**src/rtl/uart_tx_arbiter.sv**
```systemverilog
// uart_tx_arbiter: round-robin scheduler sharing one UART transmitter among
// NREQ byte producers. Each grant moves one byte (optionally preceded by a
// tag byte 8'hA0 | grant_id) through the transmitter using a start/done
// exchange guarded by a watchdog.
//
// Requester handshake: a requester raises req_valid[i] with req_data[i]
// and holds both stable until it sees req_ready[i]. req_ready is a one-cycle,
// one-hot pulse that marks the byte as taken; in the next cycle the requester
// either drops req_valid[i] or presents its next byte. Inputs are sampled only
// in IDLE, so anything presented while busy simply waits.
module uart_tx_arbiter #(
  parameter int NREQ    = 4,
  parameter int TAG_EN  = 1,
  parameter int TIMEOUT = 4096
) (
  input  logic                    clk,
  input  logic                    rst,
  input  logic [NREQ-1:0]         req_valid,
  input  logic [8*NREQ-1:0]       req_data,
  output logic [NREQ-1:0]         req_ready,
  output logic [$clog2(NREQ)-1:0] grant_id,
  output logic                    busy,
  output logic                    tx_start,
  output logic [7:0]              tx_data,
  input  logic                    tx_done,
  output logic                    err_timeout
);

  localparam int GW = $clog2(NREQ);
  localparam int WW = $clog2(TIMEOUT);
  localparam logic [WW-1:0] WD_LAST = WW'(TIMEOUT - 1);

  typedef enum logic [2:0] {
    S_IDLE,
    S_SEND_TAG,
    S_WAIT_TAG,
    S_SEND_DATA,
    S_WAIT_DATA
  } state_t;

  state_t          state;
  state_t          state_next;
  logic [GW-1:0]   last_grant;
  logic [7:0]      payload;
  logic [WW-1:0]   wd_cnt;
  logic            wd_expired;

  logic            sel_found;
  logic [GW-1:0]   sel_idx;
  logic [GW-1:0]   cand;
  logic [7:0]      sel_byte;
  logic [7:0]      sel_tag;

  // Round-robin pick: first valid requester searching upward from last_grant+1.
  always_comb begin
    sel_found = 1'b0;
    sel_idx   = '0;
    cand      = '0;
    for (int k = 1; k <= NREQ; k++) begin
      cand = GW'((int'(last_grant) + k) % NREQ);
      if (!sel_found && req_valid[cand]) begin
        sel_found = 1'b1;
        sel_idx   = cand;
      end
    end
    sel_byte = req_data[{sel_idx, 3'b000} +: 8];
    sel_tag  = 8'hA0 | 8'(sel_idx);
  end

  assign wd_expired = (wd_cnt == WD_LAST);

  // FSM state register.
  always_ff @(posedge clk) begin
    if (rst) begin
      state <= S_IDLE;
    end else begin
      state <= state_next;
    end
  end

  // Next-state and per-state outputs; tx_done wins over a coincident timeout.
  always_comb begin
    state_next  = state;
    busy        = 1'b1;
    tx_start    = 1'b0;
    err_timeout = 1'b0;
    case (state)
      S_IDLE: begin
        busy = 1'b0;
        if (sel_found) begin
          state_next = (TAG_EN != 0) ? S_SEND_TAG : S_SEND_DATA;
        end
      end
      S_SEND_TAG: begin
        tx_start   = 1'b1;
        state_next = S_WAIT_TAG;
      end
      S_WAIT_TAG: begin
        if (tx_done) begin
          state_next = S_SEND_DATA;
        end else if (wd_expired) begin
          err_timeout = 1'b1;
          state_next  = S_IDLE;
        end
      end
      S_SEND_DATA: begin
        tx_start   = 1'b1;
        state_next = S_WAIT_DATA;
      end
      S_WAIT_DATA: begin
        if (tx_done) begin
          state_next = S_IDLE;
        end else if (wd_expired) begin
          err_timeout = 1'b1;
          state_next  = S_IDLE;
        end
      end
      default: begin
        state_next = S_IDLE;
      end
    endcase
  end

  // Grant capture, transmit byte, acceptance pulse, watchdog and RR pointer.
  always_ff @(posedge clk) begin
    if (rst) begin
      last_grant <= GW'(NREQ - 1);
      grant_id   <= '0;
      payload    <= '0;
      tx_data    <= '0;
      req_ready  <= '0;
      wd_cnt     <= '0;
    end else begin
      req_ready <= '0;
      if (state == S_IDLE && sel_found) begin
        grant_id  <= sel_idx;
        payload   <= sel_byte;
        req_ready <= NREQ'(1) << sel_idx;
        tx_data   <= (TAG_EN != 0) ? sel_tag : sel_byte;
      end
      if (state == S_WAIT_TAG && tx_done) begin
        tx_data <= payload;
      end
      // The watchdog restarts on every launch and saturates rather than wraps.
      if (state == S_SEND_TAG || state == S_SEND_DATA) begin
        wd_cnt <= '0;
      end else if ((state == S_WAIT_TAG || state == S_WAIT_DATA) && !wd_expired) begin
        wd_cnt <= wd_cnt + WW'(1);
      end
      // The pointer moves on every return to IDLE, including aborts.
      if (state != S_IDLE && state_next == S_IDLE) begin
        last_grant <= grant_id;
      end
    end
  end

endmodule

```
**config.mk**
```make
export PLATFORM = ihp-sg13g2
export DESIGN_NAME = uart_tx_arbiter
export DESIGN_NICKNAME = d
export VERILOG_FILES = /design/src/rtl/uart_tx_arbiter.sv
export SDC_FILE = /design/constraint.sdc
export NUM_CORES = 1
export LEC_CHECK = 0
export BUFFER_PORTS_ARGS = -buffer_cell sg13g2_buf_4
export CORE_AREA = 25 25 115 118
export DETAILED_ROUTE_END_ITERATION = 8
export DIE_AREA = 0 0 140 143
export GPL_TIMING_DRIVEN = 0
export HOLD_SLACK_MARGIN = 0.03
export PLACE_DENSITY = 0.94
export SLEW_MARGIN = 10
export SYNTH_ARGS = -nofsm -noshare
export SYNTH_HDL_FRONTEND = slang
export SYNTH_SLANG_ARGS = --single-unit
```
**constraint.sdc**
```tcl
create_clock -name clk -period 2.7 [get_ports clk]
set_input_delay 0.405 -clock clk [delete_from_list [all_inputs] [get_ports clk]]
set_output_delay 0.405 -clock clk [all_outputs]
set_load 0.01 [all_outputs]
```
==> impl_metrics.py, run 1 <==
metrics = {
    "power": {
        "swShare_pct": 21.27,
        "vdd_drop_max_mv": 1.510,
        "intPower_mw": 1.087,
        "power.leakage_nw": 160.5,
        "p_per_area_nw_per_um2": 224.6,
        "seqPwrFrac_pct": 62.0,
        "p_sw_mw": 0.2938,
        "comb_power_share_pct": 20.0,
        "clkPwrFrac_pct": 18.0,
    },
    "clocking": {
        "tritoncts": "built",
        "cts-root-buf": "buf_4",
        "clk_latency_ns": 0.23,
        "clkSlewWorstSetupHoldPaths_ns": 0.04,
        "post_cts_resized": 0,
        "hold_buffers": 0,
        "clk_path_buf_depth": 2,
        "clock_sinks": 39,
        "cts_max_level": 3,
        "cts_buffers": 9,
        "postCtsSetupBuffers": 0,
    },
    "synthesis": {
        "netlist_instances": 332,
        "synth-seq-cells": 39,
        "yosysSeqAreaShare_pct": 39.96,
        "ys_types": 31,
        "ys.flop_type": "dfrbpq_1",
        "yosys_warnings": 1,
        "netlist_top_cells_area": "dfrbpq_1 (40%), a221oi_1 (10%), a21oi_1 (5.3%), nor2b_1 (5.3%), and3_1 (4.3%)",
        "synth_top_area_share_pct": 39.96,
        "synth_largest_area_cell": "dfrbpq_1",
        "syn_area_um2": 4781,
        "syn_area_per_cell_um2": 14.40,
    },
    "die": {
        "taps": 0,
        "core_area_um2": 8099,
        "die_w_um": 140,
        "rows": 24,
        "initial_core_util_pct": 59.03,
        "fp.dieH_um": 143,
        "ios": 56,
        "die_area_um2": 20020,
    },
    "worst_setup_path": {
        "path_max_fanout": 8,
        "crit_arrival_ns": 1.33,
        "path_depth": 5,
        "worst-r2r-cell-count": 8,
        "cp-end-kind": "output pin",
        "path_cells": "nand4_1 > nor4_2 > nand2b_1 > nor2_1 > buf_4",
        "path_buf_inv": 1,
        "critPathLaunchType": "register",
        "worst_ep_required_time_ns": 2.30,
        "critPathMaxStageDelay_ns": 0.33,
        "critical_path.slowest_cell": "nor4_2",
        "path_delay_family": "simple AND/OR/NAND/NOR gates",
        "worstSetupPathType": "register to output pin",
    },
    "grt": {
        "antenna_found_initial": 0,
        "first_global_vias": 2850,
        "grtUsageTotal_pct": 8.020,
        "overflow": 0,
        "grt_pass1_wl_um": 18110,
        "grt_max_degree": 9,
    },
    "sta": {
        "tightest_slew_ns": 0.3212,
        "clock.fmax_mhz": 574.8,
        "rsz0062_at_grt": "false",
        "fin_crit_ns": 1.740,
        "relSlewSlack_pct": 87.19,
        "drv_fanout": 0,
        "post-route-period-util_pct": 64.43,
        "finalMaxSlewViolations": 0,
        "tns_ns": 0,
        "finClkSkew_ns": 0.004399,
        "worst_slack_ns": 0.9603,
        "hold_viol_final": 0,
        "setup_violations": 0,
    },
    "outcome": {
        "outcome": "finished, final reports clean",
    },
    "cells_and_area": {
        "antenna_cells": 0,
        "final_cell_mix": "buf_4 (63), buf_1 (48), dfrbpq_1 (39), tiehi (39), a221oi_1 (34)",
        "fill_cells": 364,
        "drive_above_1_share_pct": 15.47,
        "fin_util_pct": 75.94,
        "layout_commonest_cell": "buf_4",
        "nets": 499,
        "regArea_um2": 1911,
        "instances_no_fill": 459,
        "multiInputGateArea_um2": 2475,
        "synthToLayoutAreaGrowth_pct": 28.65,
        "stdcell_area_um2": 6151,
    },
    "hold_path": {
        "hold_path.class": "register to register",
        "whs_path_depth": 2,
    },
    "detailed_routing": {
        "drtIter0Drc": 333,
        "drt_pre_antenna_iters": 4,
        "wl_um": 10970,
        "vias": 2856,
        "drt-metal2-wl_um": 5820,
        "wl_metal3_um": 4445,
        "vias_per_cell": 6.222,
        "ant_nets": 0,
        "drt-wirelength-per-cell_um": 23.91,
        "drcViolationCount": 0,
        "wl_metal4_um": 707,
    },
    "job": {
        "maxCapViolations": 0,
    },
    "placement": {
        "dp_slack_ns": 0.8225,
        "hpwl_um": 9008,
        "gp_congestion": 0.5220,
        "io_buffers": 53,
        "dpl_cell_area_um2": 6015,
        "dp.cells": 449,
    },
}
## cell type report
| type | instances | area share [%] |
|---|---|---|
| inverter | 31 | 2.743 |
| clock buffer | 9 | 2.124 |
| timing repair buffer | 79 | 15.58 |
| clock inverter | 1 | 0.08850 |
| sequential | 39 | 31.06 |
| multi-input combinational | 233 | 40.24 |
| buffer | 28 | 3.569 |
| tie | 39 | 4.602 |
## routing by layer
| layer | share of wire [%] | up-vias | GRT usage (%) |
|---|---|---|---|
| Metal1 | - | 1438 | - |
| Metal2 | 53 | 1274 | 21.88 |
| Metal5 | 0 | - | 0 |
| Metal3 | 41 | 144 | 11.37 |
| Metal4 | 6.4 | 0 | 0.2857 |
## logic make-up (layout without fill, tap and decap cells)
group / after synthesis / count (layout) / synth area share [%]
AND/OR/NAND/NOR: 126 / 126 / 25.43
AO/OA/AOI/OAI: 96 / 96 / 22.76
XOR/XNOR: 8 / 8 / 2.429
other: 1 / 39 / 0.1518
multiplexers: 3 / 3 / 1.139
flip-flops: 39 / 39 / 39.96
buffers and inverters: 59 / 148 / 8.122
## synthesized netlist by cell type, drive strengths merged, types with 6 or more instances
cell    instances
a21oi          29
a221oi         34
a22oi           9
and2            6
and3           16
buf            28
dfrbpq         39
inv            31
nand2           7
nor2           22
nor2b          28
nor3           15
o21ai          21
or2             8
or3             9
xnor2           7
## worst min-delay path: stages (launching register included)
cell	delay (ns)
dfrbpq_1	0.18
a21oi_1	0.04
nor2b_1	0.03
## power groups by stage
stage / Combinational, mW / Clock, mW / Sequential (mW)
6_report: 0.276 / 0.249 / 0.856
5_1_grt: 0.306 / 0.276 / 0.859
4_1_cts: 0.273 / 0.254 / 0.856
3_5_place_dp: 0.272 / 0 / 0.865
3_3_place_gp: 0.245 / 0 / 0.865
2_1_floorplan: 0.149 / 0 / 0.864
## worst paths after layout
kind / startpoint / to / slack (ns)
max: wd_cnt[2]$_SDFFE_PP0P_ / err_timeout / 0.96
min: wd_cnt[9]$_SDFFE_PP0P_ / wd_cnt[9]$_SDFFE_PP0P_ / 0.29
max reg2reg: last_grant[1]$_SDFFE_PP1P_ / grant_id[0]$_SDFFE_PP0P_ / 1.23
min reg2reg: wd_cnt[9]$_SDFFE_PP0P_ / wd_cnt[9]$_SDFFE_PP0P_ / 0.29
## stage by stage
step | hold slack (ns) | total power, mW
after detailed placement | 0.2792 | 1.137
after global routing | 0.3186 | 1.441
after floorplan | 0.2617 | 1.014
after CTS | 0.2900 | 1.383
final | 0.2892 | 1.381
after global placement | 0.2737 | 1.110
## registers in the layout, summed over array words and instances (netlist names)
register	cells
grant_id	2
wd_cnt	12
tx_data	8
state	3
req_ready	4
payload	8
last_grant	2
(Power assumes the default switching activity.)
==> run 2, diff against run 1 <==
--- a/config.mk
+++ b/config.mk
@@ -6,12 +6,12 @@
 export NUM_CORES = 1
 export LEC_CHECK = 0
 export BUFFER_PORTS_ARGS = -buffer_cell sg13g2_buf_4
-export CORE_AREA = 25 25 115 118
+export CORE_AREA = 25 25 118 121
 export DETAILED_ROUTE_END_ITERATION = 8
-export DIE_AREA = 0 0 140 143
+export DIE_AREA = 0 0 143 146
 export GPL_TIMING_DRIVEN = 0
 export HOLD_SLACK_MARGIN = 0.03
-export PLACE_DENSITY = 0.94
+export PLACE_DENSITY = 0.89
 export SLEW_MARGIN = 10
 export SYNTH_ARGS = -nofsm -noshare
 export SYNTH_HDL_FRONTEND = slang
==> constraint.sdc (replaced) <==
create_clock -name clk -period 1.7 [get_ports clk]
set_input_delay 0.255 -clock clk [delete_from_list [all_inputs] [get_ports clk]]
set_output_delay 0.255 -clock clk [all_outputs]
set_load 0.01 [all_outputs]
==> impl_metrics.py, run 2 (same netlist as run 1, synthesis figures left out) <==
metrics = {
    "worst_setup_path": {
        "worst-r2r-cell-count": 8,
        "r2r-start": "state[0]$_SDFF_PP0_",
        "critPathLaunchType": "register",
        "worst_ep_required_time_ns": 1.44,
        "path_cells": "nand4_1 > nor4_2 > nand2b_1 > nor2_1 > buf_4",
        "cp-end-kind": "output pin",
        "worstSetupPathType": "register to output pin",
        "r2r-end": "payload[5]$_SDFFE_PP0P_",
        "critPathMaxStageDelay_ns": 0.25,
        "path_max_fanout": 3,
        "crit_arrival_ns": 1.22,
        "path_buf_inv": 1,
        "rrSetupSlack_ns": 0.27,
        "path_delay_family": "simple AND/OR/NAND/NOR gates",
        "critical_path.slowest_cell": "nor4_2",
    },
    "clocking": {
        "cts_buffers": 9,
        "cts-root-buf": "buf_4",
        "hold_buffers": 0,
        "clock_sinks": 39,
        "post_cts_resized": 0,
        "clkSlewWorstSetupHoldPaths_ns": 0.04,
        "clk_path_buf_depth": 2,
        "tritoncts": "built",
        "cts_max_level": 3,
        "clk_latency_ns": 0.22,
    },
    "placement": {
        "io_buffers": 53,
        "dp_slack_ns": 0.01888,
        "dp.cells": 449,
        "gp_congestion": 0.5331,
        "hpwl_um": 8868,
    },
    "sta": {
        "worst_slack_ns": 0.2261,
        "tightest_slew_ns": 0.3405,
        "clock.fmax_mhz": 678.5,
        "tns_ns": 0,
        "finalMaxSlewViolations": 0,
        "post-route-period-util_pct": 86.70,
        "holdWs_ns": 0.2606,
        "hold_viol_final": 0,
        "fin_crit_ns": 1.474,
        "finClkSkew_ns": 0.005145,
        "setup_violations": 0,
        "rsz0062_at_grt": "false",
        "drv_fanout": 0,
        "relSlewSlack_pct": 86.42,
    },
    "grt": {
        "overflow": 0,
        "first_global_vias": 2796,
        "grtUsageTotal_pct": 7.420,
        "antenna_found_initial": 0,
        "grt_pass1_wl_um": 17560,
        "grt_max_degree": 9,
    },
    "die": {
        "taps": 0,
        "initial_core_util_pct": 54.90,
        "die_w_um": 143,
        "core_area_um2": 8709,
        "fp.dieH_um": 146,
        "rows": 25,
        "die_area_um2": 20880,
        "ios": 56,
    },
    "power": {
        "seqPwrFrac_pct": 62.4,
        "swShare_pct": 20.65,
        "clkPwrFrac_pct": 17.7,
        "p_sw_mw": 0.4495,
        "intPower_mw": 1.727,
        "p_per_area_nw_per_um2": 353.1,
        "vdd_drop_max_mv": 2.450,
        "p_total_mw": 2.177,
        "comb_power_share_pct": 19.9,
        "power.leakage_nw": 194.4,
    },
    "hold_path": {
        "whs_path_depth": 3,
        "hold_path.class": "input port to register",
        "hold-path-endpoint": "wd_cnt[6]$_SDFFE_PP0P_",
        "min_from": "rst",
    },
    "cells_and_area": {
        "final_cell_mix": "buf_4 (63), buf_1 (50), dfrbpq_1 (39), tiehi (39), a221oi_1 (34)",
        "instances_no_fill": 461,
        "nets": 501,
        "largest_reg_flops": 12,
        "synthToLayoutAreaGrowth_pct": 28.96,
        "drive_above_1_share_pct": 15.40,
        "largest-register": "wd_cnt",
        "top_regs": "wd_cnt x12, payload x8, tx_data x8",
        "layout_commonest_cell": "buf_4",
        "antenna_cells": 0,
        "fill_cells": 426,
    },
    "detailed_routing": {
        "wl_um": 10690,
        "drt_pre_antenna_iters": 5,
        "drt-wirelength-per-cell_um": 23.19,
        "wl_metal4_um": 860,
        "vias_per_cell": 6.119,
        "vias": 2821,
        "ant_nets": 0,
        "wl_metal3_um": 4378,
        "drtIter0Drc": 206,
        "drt-metal2-wl_um": 5445,
        "drcViolationCount": 0,
    },
    "outcome": {
        "outcome": "finished, final reports clean",
    },
    "job": {
        "maxCapViolations": 0,
    },
}
-- run 2: metrics by stage --
stage	area [µm²]	util, %
after floorplan	5057	-
after global placement	5826	66.90
after detailed placement	6015	69.06
after CTS	6151	70.63
after global routing	6165	70.79
final	6165	70.79
-- run 2: final cells by class --
| class | instances | area (µm²) | area share [%] |
|---|---|---|---|
| clock inverter | 1 | 5.443 | 0.08829 |
| timing repair buffer | 81 | 972.5 | 15.77 |
| tie | 39 | 283.0 | 4.591 |
| clock buffer | 9 | 130.6 | 2.119 |
| sequential | 39 | 1911 | 30.99 |
| inverter | 31 | 168.7 | 2.737 |
| buffer | 28 | 219.5 | 3.561 |
| multi-input combinational | 233 | 2475 | 40.14 |
-- run 2: layer usage --
layer	share of wire (%)	global-route usage (%)
Metal2	51	19.62
Metal3	41	10.47
Metal4	8.0	0.5701
Metal5	0.047	0
-- run 2: power by group through the flow --
stage | clock network, mW | registers (mW) | logic [mW]
6_report | 0.386 | 1.36 | 0.433
5_1_grt | 0.439 | 1.36 | 0.483
2_1_floorplan | 0 | 1.37 | 0.237
3_5_place_dp | 0 | 1.37 | 0.428
4_1_cts | 0.400 | 1.36 | 0.431
3_3_place_gp | 0 | 1.37 | 0.387
-- run 2: worst max-delay path by stage --
stage | from | endpoint | slack, ns | depth (start not counted)
floorplan | req_valid[1] | payload[6]$_SDFFE_PP0P_ | 0.50 | 8
global placement | req_valid[1] | payload[5]$_SDFFE_PP0P_ | 0.28 | 9
detailed placement | req_valid[1] | payload[6]$_SDFFE_PP0P_ | 0.02 | 11
CTS | wd_cnt[2]$_SDFFE_PP0P_ | err_timeout | 0.07 | 5
global route | state[0]$_SDFF_PP0_ | payload[6]$_SDFFE_PP0P_ | 0.11 | 8
finish | wd_cnt[2]$_SDFFE_PP0P_ | err_timeout | 0.23 | 5
-- run 2: what timing repair did --
item	in CTS	in global routing
setup endpoints to repair	0	1
setup buffers	0	2
endpoints found under the hold margin	0	0
-- run 2: worst reg2reg max path: cells and delay by family (launching register included) --
kind	cells	stage delay (ns)
and+or+nand+nor	4	0.61
DFF	1	0.19
buffers and inverters	3	0.40
AOI/OAI and AO/OA	1	0.13
==> run 3, diff against run 2 <==
==> constraint.sdc (replaced) <==
create_clock -name clk -period 1.7 [get_ports clk]
set_input_delay 0.425 -clock clk [delete_from_list [all_inputs] [get_ports clk]]
set_output_delay 0.425 -clock clk [all_outputs]
set_load 0.01 [all_outputs]
==> impl_metrics.py, run 3 (same netlist as run 1, synthesis figures left out) <==
metrics = {
    "outcome": {
        "outcome": "finished, final reports clean",
    },
    "sta": {
        "finalMaxSlewViolations": 0,
        "drv_fanout": 0,
        "hold_viol_final": 0,
        "setup_violations": 0,
        "clock.fmax_mhz": 630.6,
        "finClkSkew_ns": 0.004739,
        "fin_crit_ns": 1.586,
        "tns_ns": 0,
        "rsz0062_at_grt": "false",
        "post-route-period-util_pct": 93.29,
        "tightest_slew_ns": 0.3338,
        "relSlewSlack_pct": 86.69,
    },
    "cells_and_area": {
        "nets": 501,
        "largest-register": "wd_cnt",
        "multiInputGateArea_um2": 2475,
        "final_cell_mix": "buf_4 (63), buf_1 (49), dfrbpq_1 (39), tiehi (39), a221oi_1 (34)",
        "layout_commonest_cell": "buf_4",
        "top_regs": "wd_cnt x12, payload x8, tx_data x8",
        "fill_cells": 427,
        "largest_reg_flops": 12,
        "regArea_um2": 1911,
        "drive_above_1_share_pct": 15.62,
        "antenna_cells": 0,
        "synthToLayoutAreaGrowth_pct": 28.99,
        "stdcell_area_um2": 6167,
    },
    "clocking": {
        "clock_sinks": 39,
        "cts_max_level": 3,
        "cts-root-buf": "buf_4",
        "clk_path_buf_depth": 2,
        "cts_buffers": 9,
        "clk_latency_ns": 0.22,
        "clkSlewWorstSetupHoldPaths_ns": 0.04,
        "tritoncts": "built",
    },
    "worst_setup_path": {
        "r2r-end": "payload[5]$_SDFFE_PP0P_",
        "critPathLaunchType": "input port",
        "cp-end-kind": "register",
        "r2r-start": "last_grant[1]$_SDFFE_PP1P_",
        "crit_arrival_ns": 1.69,
        "rrSetupSlack_ns": 0.27,
        "worst-r2r-cell-count": 8,
        "worstSetupPathType": "input port to register",
        "worst_ep_required_time_ns": 1.80,
        "path_max_fanout": 8,
    },
    "die": {
        "fp.dieH_um": 146,
        "taps": 0,
        "rows": 25,
        "initial_core_util_pct": 54.90,
        "core_area_um2": 8709,
        "die_area_um2": 20880,
        "ios": 56,
        "die_w_um": 143,
    },
    "hold_path": {
        "whs_path_depth": 2,
        "hold_path.class": "register to register",
        "min_from": "wd_cnt[6]$_SDFFE_PP0P_",
        "hold-path-endpoint": "wd_cnt[6]$_SDFFE_PP0P_",
    },
    "grt": {
        "first_global_vias": 2798,
        "overflow": 0,
        "antenna_found_initial": 0,
        "grtUsageTotal_pct": 7.439,
        "grt_pass1_wl_um": 17600,
        "grt_max_degree": 9,
    },
    "detailed_routing": {
        "ant_nets": 0,
        "drtIter0Drc": 227,
        "vias_per_cell": 6.102,
        "wl_um": 10700,
        "drt_pre_antenna_iters": 5,
        "vias": 2813,
        "drt-wirelength-per-cell_um": 23.20,
        "drcViolationCount": 0,
    },
    "power": {
        "power.leakage_nw": 194.4,
        "p_per_area_nw_per_um2": 353.4,
        "p_total_mw": 2.179,
        "vdd_drop_max_mv": 2.450,
    },
    "placement": {
        "dpl_cell_area_um2": 6015,
        "gp_congestion": 0.5331,
        "hpwl_um": 8868,
        "io_buffers": 53,
    },
    "job": {
        "maxCapViolations": 0,
    },
}
run 3: changes by cell type in the layout (fill, tap and decap cells not counted):
cell	before	now
buf_1	50	49
buf_2	5	6
run 3: routing by layer:
layer | GRT usage [%] | vias to the layer above | wire (µm)
Metal2 | 19.67 | 1238 | 5580
Metal1 | - | 1437 | -
Metal4 | 0.5701 | 0 | 722
Metal5 | 0 | - | 0
Metal3 | 10.51 | 138 | 4394
run 3: critical path, cell delays in order:
cell and delay [ns]:
buf_4 0.07, nor2b_1 0.08, buf_2 0.08, buf_2 0.11
a21o_1 0.12, buf_2 0.10, buf_4 0.09, buf_1 0.13
a221oi_1 0.19, a21oi_1 0.11, or3_1 0.17
run 3: report_power, final:
| group | switching, mW | internal (mW) |
|---|---|---|
| Combinational | 0.232 | 0.202 |
| Clock | 0.192 | 0.195 |
| Sequential | 0.0275 | 1.33 |
| Total | 0.452 | 1.73 |
run 3: metrics by stage:
stage	utilization [%]	hold WS [ns]	std cells	worst slack, ns
floorplan	-	0.2617	370	0.3304
global placement	66.90	0.2742	423	0.1052
detailed placement	69.06	0.2789	449	-0.1511
CTS	70.71	0.2895	460	0.07694
global route	70.81	0.3193	461	0.03471
finish	70.81	0.2962	461	0.1141
run 3: worst max path at each step:
stage                       from                 endpoint  depth (start not counted)
finish              req_valid[1]  payload[6]$_SDFFE_PP0P_                         11
global route        req_valid[1]  payload[6]$_SDFFE_PP0P_                         11
CTS                 req_valid[1]  payload[6]$_SDFFE_PP0P_                         11
detailed placement  req_valid[1]  payload[6]$_SDFFE_PP0P_                         11
global placement    req_valid[1]  payload[5]$_SDFFE_PP0P_                          9
floorplan           req_valid[1]  payload[6]$_SDFFE_PP0P_                          8
run 3: what timing repair did:
action	in CTS	in global routing
hold buffers	0	0
endpoints found under the hold margin	0	0
endpoints found under the setup margin	1	5
setup buffers	1	1
resized for setup	0	1
pin swaps	1	1
run 3: final cells by class:
class	instances	share of cell area (%)
Clock buffer	9	2.118
Sequential cell	39	30.98
Multi-Input combinational cell	233	40.13
Inverter	31	2.736
Timing Repair Buffer	81	15.80
Clock inverter	1	0.08826
Buffer	28	3.560
Tie cell	39	4.590
